$ cat config.mk
export PLATFORM = ihp-sg13g2
export DESIGN_NAME = hazard_ctrl
export DESIGN_NICKNAME = d
export VERILOG_FILES = /design/src/rtl/pipe_pkg.sv /design/src/rtl/hazard_match.sv /design/src/rtl/hazard_ctrl.sv
export SDC_FILE = /design/constraint.sdc
export NUM_CORES = 1
export LEC_CHECK = 0
export ABC_AREA = 1
export CAP_MARGIN = 15
export CORE_MARGIN = 20
export CORE_UTILIZATION = 48
export CTS_CLUSTER_DIAMETER = 60
export CTS_CLUSTER_SIZE = 7
export DETAILED_ROUTE_END_ITERATION = 8
export DONT_BUFFER_PORTS = 1
export HOLD_SLACK_MARGIN = 0.06
export MAX_ROUTING_LAYER = Metal4
export PLACE_DENSITY = 0.67
export SYNTH_ARGS = -nofsm -noshare
export SYNTH_HDL_FRONTEND = slang
export SYNTH_SLANG_ARGS = --single-unit
$ cat constraint.sdc
create_clock -name clk -period 1.4 [get_ports clk]
set_clock_uncertainty 0.2 [all_clocks]
set_input_delay 0.14 -clock clk [delete_from_list [all_inputs] [get_ports clk]]
set_output_delay 0.14 -clock clk [all_outputs]
set_load 0.05 [all_outputs]
$ cat src/rtl/pipe_pkg.sv
// Shared pipeline types: shadow-stage entry, forward-select codes, operand-unused marker.
package pipe_pkg;

    // tuse value meaning the operand is not read at all
    localparam logic [1:0] TUSE_NONE = 2'd3;

    // D-stage forward source
    typedef enum logic [1:0] {
        FWD_RF = 2'd0,
        FWD_E  = 2'd1,
        FWD_M  = 2'd2,
        FWD_W  = 2'd3
    } fwd_sel_t;

    // Pending register write tracked alongside the real E/M/W stages
    typedef struct packed {
        logic [4:0] dst;
        logic [1:0] tnew;
        logic       md;
    } shadow_t;

    // Advance an entry by one stage: remaining latency drops by one, floored at 0
    function automatic shadow_t age(input shadow_t s);
        shadow_t r;
        r = s;
        if (s.tnew != 2'd0) begin
            r.tnew = s.tnew - 2'd1;
        end
        return r;
    endfunction

endpackage

$ cat src/rtl/hazard_match.sv
// Per-operand hazard check: finds the nearest pending write to the operand register and
// decides between stalling and forwarding from that stage.
module hazard_match
    import pipe_pkg::*;
(
    input  logic [4:0] src,
    input  logic [1:0] tuse,
    input  shadow_t    e_ent,
    input  shadow_t    m_ent,
    input  shadow_t    w_ent,
    output logic       stall_op,
    output logic [1:0] sel
);

    logic     used;
    logic     hit;
    shadow_t  near;
    fwd_sel_t code;

    // Nearest match wins (E > M > W); its latency alone decides stall vs forward
    always_comb begin
        used     = (src != 5'd0) && (tuse != TUSE_NONE);
        hit      = 1'b0;
        near     = '0;
        code     = FWD_RF;
        stall_op = 1'b0;
        sel      = FWD_RF;
        if (used && (e_ent.dst == src)) begin
            hit  = 1'b1;
            near = e_ent;
            code = FWD_E;
        end else if (used && (m_ent.dst == src)) begin
            hit  = 1'b1;
            near = m_ent;
            code = FWD_M;
        end else if (used && (w_ent.dst == src)) begin
            hit  = 1'b1;
            near = w_ent;
            code = FWD_W;
        end
        if (hit) begin
            stall_op = near.tnew > tuse;
            // A not-yet-ready producer that needs no stall is picked up by a later-stage forward
            if (near.tnew == 2'd0) begin
                sel = code;
            end
        end
    end

endmodule

$ cat src/rtl/hazard_ctrl.sv
// Decode-stage hazard controller: shadow E/M/W write tracking, stall/forward decisions
// and the multiply/divide busy countdown.
module hazard_ctrl
    import pipe_pkg::*;
#(
    parameter int unsigned MULT_CYCLES = 5,
    parameter int unsigned DIV_CYCLES  = 10
) (
    input  logic       clk,
    input  logic       reset,
    input  logic [4:0] d_rs,
    input  logic [4:0] d_rt,
    input  logic [1:0] d_tuse_rs,
    input  logic [1:0] d_tuse_rt,
    input  logic [4:0] d_dst,
    input  logic [1:0] d_tnew,
    input  logic       d_md_start,
    input  logic       d_md_is_div,
    input  logic       d_md_use,
    input  logic       flush,
    output logic       stall,
    output logic [1:0] fwd_rs_sel,
    output logic [1:0] fwd_rt_sel,
    output logic       md_busy
);

    localparam int unsigned CNT_W = $clog2(DIV_CYCLES + 1);

    shadow_t          e_q, m_q, w_q;
    shadow_t          e_d, m_d, w_d;
    logic [CNT_W-1:0] cnt_q, cnt_d, cnt_dec;
    logic             stall_rs, stall_rt, md_accept;

    hazard_match u_match_rs (
        .src      (d_rs),
        .tuse     (d_tuse_rs),
        .e_ent    (e_q),
        .m_ent    (m_q),
        .w_ent    (w_q),
        .stall_op (stall_rs),
        .sel      (fwd_rs_sel)
    );

    hazard_match u_match_rt (
        .src      (d_rt),
        .tuse     (d_tuse_rt),
        .e_ent    (e_q),
        .m_ent    (m_q),
        .w_ent    (w_q),
        .stall_op (stall_rt),
        .sel      (fwd_rt_sel)
    );

    assign md_busy = cnt_q != '0;
    assign stall   = stall_rs | stall_rt | (d_md_use & md_busy);

    // Shadow pipeline advance: flush clears, stall injects a bubble into E
    always_comb begin
        e_d = '0;
        m_d = '0;
        w_d = '0;
        if (!flush) begin
            m_d = age(e_q);
            w_d = age(m_q);
            if (!stall) begin
                e_d = '{dst: d_dst, tnew: d_tnew, md: d_md_start};
            end
        end
    end

    // MDU countdown: load on accepted start; a flush kills it only while the op is still in E
    always_comb begin
        md_accept = d_md_start & ~stall & ~flush;
        cnt_dec   = (cnt_q != '0) ? cnt_q - CNT_W'(1) : '0;
        cnt_d     = cnt_dec;
        if (flush) begin
            if (e_q.md) begin
                cnt_d = '0;
            end
        end else if (md_accept) begin
            cnt_d = d_md_is_div ? CNT_W'(DIV_CYCLES) : CNT_W'(MULT_CYCLES);
        end
    end

    // State registers with synchronous reset
    always_ff @(posedge clk) begin
        if (reset) begin
            e_q   <= '0;
            m_q   <= '0;
            w_q   <= '0;
            cnt_q <= '0;
        end else begin
            e_q   <= e_d;
            m_q   <= m_d;
            w_q   <= w_d;
            cnt_q <= cnt_d;
        end
    end

endmodule

After elaboration in Yosys (flattened, before gate mapping):

Index checks and enable logic that the tools add are counted.

* flip-flop bits (word level): 28
* memories: 0
* ROM bits: 0
* RAM bits: 0
* latch bits: 0
* output and inout port bits: 6

* muxes and demuxes: 31
* reduce and logical (&&, ||, !) cells: 17
* $mul: 0
* eq/ne operators: 8
* bitwise gates (word level): 7
* add/subtract/negate cells: 3
* order comparisons: 2
* shift-type cells: 0
* divide/modulo/power cells: 0

Operators with widths (number)
* $eq 5x5->1: 6
* $mux 2: 12
* $mux 4: 5
* $mux 3: 6
* $reduce_bool 5->1: 2
* $logic_and 1x1->1: 8
* $mux 1: 8
* $gt 2x2->1: 2
* $logic_not 2->1: 2
* $ne 2x2->1 const B: 2
* $reduce_bool 2->1: 2
* $reduce_bool 4->1: 1
* $sub 2x1->2 const B: 2
* $sub 4x1->4 const B: 1
* $and 1x1->1: 3
* $reduce_or 3->1: 1
* $not 1->1: 2
* $or 1x1->1: 2
* $reduce_or 2->1: 1

Depth between registers and ports, before layout:

Gate-level depths: netlist of the first run.

* depth after elaboration: 15
* depth in mapped cells: 15
* mapped depth without buffers: 15

By module:

A second synthesis of the first run with hierarchy kept.

* cells, all modules: 206
* area, all modules: 3084.5 um2

By module, submodules not included
* hazard_ctrl: times used 1, area an instance 1934.2 um2, cells an instance 92, sequential area each 1371.7 um2
* hazard_match: times used 2, area an instance 575.2 um2, cells an instance 57, sequential area each 0.0 um2

Worst setup path before layout of the first run:

OpenSTA, ideal clock, no wires.

* kind: reg2out
* from: register m_q[7] in the netlist's numbering
* to: output fwd_rs_sel[1]
* buffers on the path: 0
* required time: 1.060 ns
* arrival time: 1.369 ns
* cell stages (with the launch flop): 10
* path slack: -0.309 ns
* cells stage by stage: dfrbpq_1 > xnor2_1 > nand2_1 > nor2_2 > nand3_1 > nand3_1 > nand2_2 > and2_1 > a21o_1 > nor3_1

* cells in the longest elaborated chain, start to end: 7

RTL lines
* start, declared: RTL line hazard_ctrl.sv:29 `shadow_t e_q, m_q, w_q;`
* start signal, assigned: RTL line hazard_ctrl.sv:94 `m_q <= m_d;`
* $eq 5x5->1 *: RTL line hazard_match.sv:32 `end else if (used && (m_ent.dst == src)) begin`
* $logic_and 1x1->1 *: RTL line hazard_match.sv:32
* $mux 3: RTL line hazard_match.sv:32
* $mux 3: RTL line hazard_match.sv:28 `if (used && (e_ent.dst == src)) begin`
* $logic_not 2->1: RTL line hazard_match.sv:44 `if (near.tnew == 2'd0) begin`
* $mux 2: RTL line hazard_match.sv:44
* $mux 2 *: RTL line hazard_match.sv:41 `if (hit) begin`
* end, declared: RTL line hazard_ctrl.sv:22 `output logic [1:0] fwd_rs_sel,`

Every way passes the cells marked *; elsewhere a longest branch is shown, timed or not.

Worst setup path in the final report of the first run:

* from: register m_q[5] in the netlist's numbering
* to: output stall

* cells in the longest elaborated chain, start to end: 8

RTL lines
* $eq 5x5->1: RTL line hazard_match.sv:32
* $logic_and 1x1->1: RTL line hazard_match.sv:32
* $mux 3: RTL line hazard_match.sv:32
* $mux 3: RTL line hazard_match.sv:28
* $gt 2x2->1: RTL line hazard_match.sv:42 `stall_op = near.tnew > tuse;`
* $mux 1: RTL line hazard_match.sv:41
* $or 1x1->1 * (2 in a row): RTL line hazard_ctrl.sv:55 `assign stall = stall_rs | stall_rt | (d_md_use & md_busy);`
* end, declared: RTL line hazard_ctrl.sv:21 `output logic stall,`

Marked as above.

==> impl_metrics.ini, run 1 <==
[place]
gp_congestion = 0.588
dp.cells = 281
dp_hpwl_um = 4410
placed_area_mm2 = 0.00361
io_buffers = 0
place_ws_ns = -0.216

[power_and_ir_drop]
pwr-share-clk = 0.183
p_seq_frac = 0.639
p_int_w = 0.00133
cellPowerDensity_mw_per_mm2 = 409
p_leak_nw = 136
pwr-share-comb = 0.178
switchingPower_w = 0.000323
power_w = 0.00165
ir_drop_mv = 3.78
swShare = 0.195

[timing]
maxSlewHeadroom = 0.941
hold_violations = 0
max_freq_ghz = 0.582
min_period_ns = 1.72
timing.final.crit_share = 1.23
fin_tns_setup_ns = -4.56
drv_fanout = 0
tightestPinTransition_ns = 0.149
layout_setup_ws_ns = -0.318
grt_setup_unrepaired = yes
finalSetupViolations = 17
slew_viol_final = 0

[cts]
cts_tree = done
htree_levels = 2
clock_sinks = 26
worstSkewPairLatency_ns = 0.20
numCtsBuffers = 5
cts_max_path_buffers = 2
clk_pin_slew_ns = 0.05
root_buffer = buf_4

[drt]
drt-vias-per-instance = 4.83
drc_errors = 0
drt-initial-drc-count = 41
firstDrtPassIters = 4
drt_wl_total_um = 5590
num_vias = 1489
drtAntennaViolNets = 0
wl_per_cell_um = 18.1

[global_routing]
top_usage_layer = Metal2
grt_pass1_vias = 1463
use_metal3 = 0.0836
grt_start_max_net_pins = 9
metal4_usage = 0
metal2_usage = 0.150
grt_pass1_wl_um = 8730
track_usage = 0.0784
antenna_found_initial = 0
globalRoute.totalOverflow = 0

[setup_path]
cp_max_fo = 5
crit_type = reg -> out
startpoint_type = flop
critPathCaptureType = output port
worstPathArrival_ns = 1.38
worstPathRequired_ns = 1.06

[floorplanning]
die-width_um = 119
ios = 33
num_rows = 20
die_area_mm2 = 0.0141
die-height_um = 119
start_util = 0.502
core_area_mm2 = 0.00591
taps = 0

[final_layout]
synthToLayoutAreaGrowth_pct = 36.2
most-common-layout-cells = buf_1, nand2_1, tiehi
fin_cells = 308
drive_gt1_frac = 0.188
layout_commonest_cell = buf_1
nNetsFinal = 334
insertedDiodeCount = 0
fin_area_mm2 = 0.00404

[yosys]
netlist.area_leader.share = 0.429
avgSynthCellArea_um2 = 13.8
synth_cell_types = 21
yosys.area.top_type = dfrbpq_1
seq_area_frac_synth = 0.429
synthesis.area_mm2 = 0.00297
synth_area_leaders = dfrbpq_1, xnor2_1, nand2_1
syn_inst = 215
ys_ff_latch = 26
yosysWarningCount = 1

[outcome]
outcome = finished with violations
violations = negative setup slack

[min_path]
worstHoldPathType = reg -> reg

[flow_run]
drv_cap = 0
## timing repair
| action | CTS | global route |
|---|---|---|
| setup endpoints to repair | 17 | 18 |
| gates resized for setup | 15 | 9 |
| pin swaps | 16 | 10 |
| endpoints found under the hold margin | 19 | 0 |
| hold buffers | 12 | 0 |
| setup buffers | 4 | 3 |
## cell families after synthesis
group / share of synthesized area
AND/OR/NAND/NOR: 0.358
XOR/XNOR: 0.137
flip-flops: 0.429
buffers and inverters: 0.0422
AO/OA/AOI/OAI: 0.0318
other: 0.00244
## worst paths after layout
path           from       end  slack, ns  depth (start not counted)
max          m_q[5]     stall      -0.32                         14
min          m_q[1]    w_q[1]       0.06                          1
max reg2reg  m_q[6]  cnt_q[1]      -0.29                         16
min reg2reg  m_q[1]    w_q[1]       0.06                          1
## area by class of cell
cell class	count	area (um2)
clock inverter	2	10.9
multi-input combinational	166	1660
fill	318	1870
sequential	26	1290
timing repair buffer	62	699
clock buffer	6	79.8
inverter	20	114
tie	26	189
## metrics by stage
stage / hold slack, ns / utilization
6_report: 0.0640 / 0.684
2_1_floorplan: -0.00728 / -
3_5_place_dp: -0.00449 / 0.610
5_1_grt: 0.0946 / 0.684
3_3_place_gp: -0.00313 / 0.610
4_1_cts: 0.0672 / 0.675
## synthesized netlist by cell type, drive strengths merged
cell type	number
tiehi	1
a21oi	8
nand4	2
a21o	1
nand2	39
nor2b	24
xnor2	21
and2	1
nand3	22
xor2	7
inv	20
nor2	25
nor3	10
nand2b	5
o21ai	1
dfrbpq	26
buf	2
## worst max-delay path, stage by stage (launching register included)
cell	delay, ns
dfrbpq_2	0.20
buf_8	0.07
xor2_1	0.09
nor2_1	0.04
nand3_1	0.05
buf_4	0.10
nor2_1	0.04
nor2_1	0.08
nand2_2	0.08
a21oi_2	0.08
nor2_2	0.05
nor2_2	0.06
buf_1	0.08
nand2_2	0.07
buf_8	0.10
## power by group through the flow
stage,Combinational (W),Clock [W],Sequential [W]
global route,0.000320,0.000344,0.00106
CTS,0.000285,0.000315,0.00106
detailed placement,0.000254,0,0.00107
global placement,0.000251,0,0.00107
finish,0.000295,0.000303,0.00106
floorplan,0.000175,0,0.00106
## flip-flops by register name (all words and copies together), names as in the netlist
register,count
e_q,8
m_q,7
w_q,7
cnt_q,4
## per-layer routing
layer   up-vias  wire [um]
Metal1      856          -
Metal2      601       3240
Metal3       32       2230
Metal4        0        118
Metal5        -          0
Note: power is estimated with default switching activity, not from simulation.
==> inputs of run 2 (changes only) <==
- SETUP_SLACK_MARGIN: unset -> 0.5
==> run 2 against run 1 <==
The flow finishes with violations (negative hold slack, negative setup slack). Sequential cell count unchanged. Fmax decreased by 0.27%. Register-to-register slack about the same. First-iteration DRC count increased by 41%. Count of clock-buffer cells in the layout unchanged. Highest routed layer unchanged.
==> impl_metrics.ini, run 2 (synthesis results as in run 1) <==
[final_layout]
top_register = e_q
fin_area_mm2 = 0.00401
most-common-layout-cells = nand2_1, buf_1, tiehi
insertedDiodeCount = 0
largest_reg_flops = 8
drive_gt1_frac = 0.206
nNetsFinal = 327
post-route-util = 0.678
reg_top3 = e_q (8), m_q (7), w_q (7)
synthToLayoutAreaGrowth_pct = 35.1
fillers = 329

[cts]
clk_pin_slew_ns = 0.05
cts_tree = done
clock_sinks = 26
numCtsBuffers = 5
worstSkewPairLatency_ns = 0.19
cts_hold_buf = 10
root_buffer = buf_4
cts_max_path_buffers = 2
htree_levels = 2

[floorplanning]
core_area_mm2 = 0.00591
die-height_um = 119
ios = 33
taps = 0
die-width_um = 119
die_area_mm2 = 0.0141
num_rows = 20
start_util = 0.502

[place]
gp_congestion = 0.595
place_ws_ns = -0.205
placed_area_mm2 = 0.00358
dp_hpwl_um = 4330
io_buffers = 0

[power_and_ir_drop]
swShare = 0.200
switchingPower_w = 0.000342
cellPowerDensity_mw_per_mm2 = 426
p_leak_nw = 136
p_seq_frac = 0.619
pwr-share-clk = 0.177
ir_drop_mv = 3.67
p_int_w = 0.00137
pwr-share-comb = 0.203

[timing]
slew_viol_final = 0
fin_tns_setup_ns = -4.25
hold_violations = 2
drv_fanout = 0
finalSetupViolations = 17
tightestPinTransition_ns = 0.150
timing.final.crit_share = 1.23
layout_setup_ws_ns = -0.322
max_freq_ghz = 0.581
min_period_ns = 1.72
whs_ns = -0.0298
grt_setup_unrepaired = yes
maxSlewHeadroom = 0.940

[global_routing]
globalRoute.totalOverflow = 0
grt_pass1_wl_um = 8860
antenna_found_initial = 0
grt_pass1_vias = 1527
grt_start_max_net_pins = 9
track_usage = 0.0775

[drt]
drt_wl_total_um = 5550
drtAntennaViolNets = 0
drc_errors = 0
wl_per_cell_um = 18.5
routed-wl-metal4_um = 81
firstDrtPassIters = 4
wl_metal2_um = 3160
num_vias = 1458
wl_metal3_um = 2320
drt-vias-per-instance = 4.84
drt-initial-drc-count = 58

[min_path]
worstHoldPathType = in -> reg

[setup_path]
worstPathRequired_ns = 1.06
critPathCaptureType = output port
worstPathArrival_ns = 1.38
crit_type = reg -> out
cp_max_fo = 5
startpoint_type = flop

[outcome]
violations = negative hold slack, negative setup slack
outcome = finished with violations

[flow_run]
drv_cap = 0
run 2: metrics by stage:
step / cells / power, W / hold slack, ns
floorplan: 240 / 0.00125 / -0.00728
global placement: 274 / 0.00132 / -0.00425
detailed placement: 274 / 0.00133 / -0.00452
CTS: 299 / 0.00170 / -0.0480
global route: 301 / 0.00177 / -0.0329
finish: 301 / 0.00171 / -0.0298
run 2: path summary, 6_finish.rpt:
| kind | from | endpoint | slack, ns | depth (start not counted) |
|---|---|---|---|---|
| setup / recovery | m_q[6] | stall | -0.32 | 14 |
| hold / removal | d_md_is_div | cnt_q[1] | -0.03 | 3 |
| setup reg to reg | m_q[6] | cnt_q[2] | -0.28 | 15 |
| hold reg to reg | e_q[1] | m_q[1] | 0.06 | 1 |
run 2: cell type report:
class                   instances  area, um2  area share
clock inverters                 2       10.9     0.00271
inverters                      20        127      0.0317
repair buffers                 55        655       0.163
tie cells                      26        189      0.0470
multi-input cells             166       1660       0.413
clock buffers                   6       79.8      0.0199
flip-flops and latches         26       1290       0.322
run 2: layer usage:
metal / share of wire / vias up / global-route usage
Metal4: 0.015 / 0 / 0
Metal1: - / 839 / -
Metal5: 0 / - / -
Metal2: 0.57 / 603 / 0.152
Metal3: 0.42 / 16 / 0.0798
run 2: timing repair:
item / 4_1_cts / 5_1_grt
endpoints found under the setup margin: 18 / 32
setup buffers: 7 / 2
gates resized for setup: 15 / 16
pin swaps: 13 / 20
cloned: 0 / 0
endpoints found under the hold margin: 18 / 4
run 2: power groups by stage:
stage / Combinational, W / Sequential, W / Clock [W]
final: 0.000348 / 0.00106 / 0.000303
after global routing: 0.000375 / 0.00106 / 0.000342
after CTS: 0.000327 / 0.00106 / 0.000316
after detailed placement: 0.000257 / 0.00107 / 0
after global placement: 0.000256 / 0.00107 / 0
after floorplan: 0.000185 / 0.00107 / 0
run 2: worst max-delay path: stages (launching register included):
cell,delay [ns]
dfrbpq_2,0.21
xnor2_1,0.09
nand2_1,0.06
nor2b_1,0.09
nand3_1,0.11
buf_4,0.11
nor2_2,0.06
nor2_2,0.04
nand2_2,0.03
nand3_1,0.07
nand2_1,0.06
nand2_2,0.06
buf_1,0.08
nand2_2,0.04
buf_8,0.08
==> inputs of run 3 (changes only) <==
- PLACE_DENSITY: 0.67 -> unset
- SETUP_SLACK_MARGIN: 0.5 -> unset
- clock period: 1.4 -> 2.23 ns (I/O delays scaled with it)
==> run 3 against run 2 <==
The run now ends clean. Via count fell by 4.7%. Design area down 11%. Global-route usage down 0.10 points. Non-clock buffer count shrank 29. Die area unchanged. Count of clock-buffer cells in the layout down 1. Setup slack gained 0.50 ns. Power shrank 42%. First-iteration DRC count fell by 22%. Sequential cell count did not move.
==> impl_metrics.ini, run 3 (synthesis results as in run 1) <==
[outcome]
outcome = finished, final reports clean

[drt]
num_vias = 1389
drt-vias-per-instance = 5.13
wl_per_cell_um = 19.6
drt_wl_total_um = 5320
drtAntennaViolNets = 0
drt-initial-drc-count = 45
drc_errors = 0
wl_metal2_um = 2870
routed-wl-metal4_um = 79
wl_metal3_um = 2370
firstDrtPassIters = 4

[setup_path]
worstPathArrival_ns = 1.93
critPathCaptureType = flop
cpMaxStageDelayCell = dlygate4sd3_1
crit_type = reg -> reg
critical_path.top_delay_family = simple AND/OR/NAND/NOR gates
crit_buf_inv = 4
worstPathRequired_ns = 2.11
path_common_cell = nand2_1
cp_max_fo = 4
startpoint_type = flop
path_cells = inv_1 > nand2b_1 > nor2_1 > inv_1 > nor2_1 > inv_1 > nand2_1 > nand2_1 > nor2_2 > nand3_1 > nand2_1 > nand2_1 > a21oi_1 > dlygate4sd3_1
slowest_delay_ns = 0.37

[cts]
clock_sinks = 26
cts_max_path_buffers = 2
cts_tree = done
clk_pin_slew_ns = 0.05
numCtsBuffers = 5
root_buffer = buf_4
worstSkewPairLatency_ns = 0.20
htree_levels = 2

[place]
gp_congestion = 0.611
dp.cells = 243
io_buffers = 0
dp_hpwl_um = 4300
place_ws_ns = 0.429

[timing]
layout_setup_ws_ns = 0.183
max_freq_ghz = 0.488
tightestPinTransition_ns = 0.314
finalSetupViolations = 0
hold_violations = 0
maxSlewHeadroom = 0.875
drv_fanout = 0
slew_viol_final = 0
fin_tns_setup_ns = 0
timing.final.crit_share = 0.918
min_period_ns = 2.05

[floorplanning]
die_area_mm2 = 0.0141
core_area_mm2 = 0.00591
die-width_um = 119
die-height_um = 119
ios = 33
start_util = 0.502
num_rows = 20
taps = 0

[power_and_ir_drop]
ir_drop_mv = 3.95
p_int_w = 0.000800
pwr-share-clk = 0.187
power_w = 0.000993
swShare = 0.194
p_leak_nw = 158
cellPowerDensity_mw_per_mm2 = 278
p_seq_frac = 0.667
switchingPower_w = 0.000192
pwr-share-comb = 0.146

[global_routing]
grt_pass1_vias = 1383
track_usage = 0.0765
grt_start_max_net_pins = 9
grt_pass1_wl_um = 8530
antenna_found_initial = 0
globalRoute.totalOverflow = 0

[final_layout]
layout_commonest_cell = nand2_1
top_register = e_q
drive_gt1_frac = 0.0664
insertedDiodeCount = 0
largest_reg_flops = 8
fin_cells = 271
reg_top3 = e_q (8), m_q (7), w_q (7)
synthToLayoutAreaGrowth_pct = 20.5
nNetsFinal = 298
fillers = 339
most-common-layout-cells = nand2_1, tiehi, dfrbpq_1

[flow_run]
drv_cap = 0

[min_path]
worstHoldPathType = reg -> reg
[run 3: cell types whose count changed in the layout (fill, tap and decap cells not counted), sizes merged]
cell | previous run | this run
dlygate4sd3 | 8 | 14
dlygate4sd2 | 2 | 0
buf | 51 | 17
[run 3: path summary, 6_finish.rpt]
path	slack [ns]	cells after the start	startpoint	to
worst max-delay path	0.18	14	cnt_q[0]	cnt_q[2]
worst min-delay path	0.06	1	m_q[1]	w_q[1]
worst max register to register	0.18	14	cnt_q[0]	cnt_q[2]
worst min register to register	0.06	1	m_q[1]	w_q[1]
[run 3: cell type report]
class	instances	area, um2	area share
Clock buffer	5	72.6	0.0203
Clock inverter	2	10.9	0.00304
Inverter	20	112	0.0314
Multi-Input combinational cell	166	1590	0.443
Sequential cell	26	1280	0.356
Tie cell	26	189	0.0527
Timing Repair Buffer	26	332	0.0928
[run 3: power groups by stage]
stage / Sequential [W] / Combinational (W) / Clock, W
after detailed placement: 0.000671 / 0.000123 / 0
after CTS: 0.000662 / 0.000140 / 0.000193
after global routing: 0.000663 / 0.000161 / 0.000208
after global placement: 0.000671 / 0.000121 / 0
final: 0.000662 / 0.000145 / 0.000186
after floorplan: 0.000668 / 0.000107 / 0
[run 3: routing by layer]
metal / share of wire / track usage / vias to the layer above
Metal3: 0.45 / 0.0836 / 17
Metal5: 0 / - / -
Metal1: - / - / 783
Metal2: 0.54 / 0.143 / 589
Metal4: 0.015 / 0 / 0
[run 3: worst register-to-register path, stage by stage, from the launching register on]
cell and delay (ns):
dfrbpq_1 0.18, inv_1 0.06, nand2b_1 0.09, nor2_1 0.09, inv_1 0.06, nor2_1 0.08
inv_1 0.21, nand2_1 0.07, nand2_1 0.07, nor2_2 0.09, nand3_1 0.18, nand2_1 0.07
nand2_1 0.05, a21oi_1 0.06, dlygate4sd3_1 0.37
[run 3: through the flow]
| stage | instance area (um2) | util | hold WS, ns |
|---|---|---|---|
| after floorplan | 3150 | - | 0.0370 |
| after global placement | 3170 | 0.536 | 0.0442 |
| after detailed placement | 3170 | 0.536 | 0.0448 |
| after CTS | 3480 | 0.589 | 0.0600 |
| after global routing | 3580 | 0.605 | 0.0695 |
| final | 3580 | 0.605 | 0.0593 |
[run 3: what timing repair did]
item                                    CTS  global route
hold buffers                             14             0
setup buffers                             0             7
endpoints found under the hold margin    15             0
endpoints found under the setup margin    0             2
resized for setup                         0             6
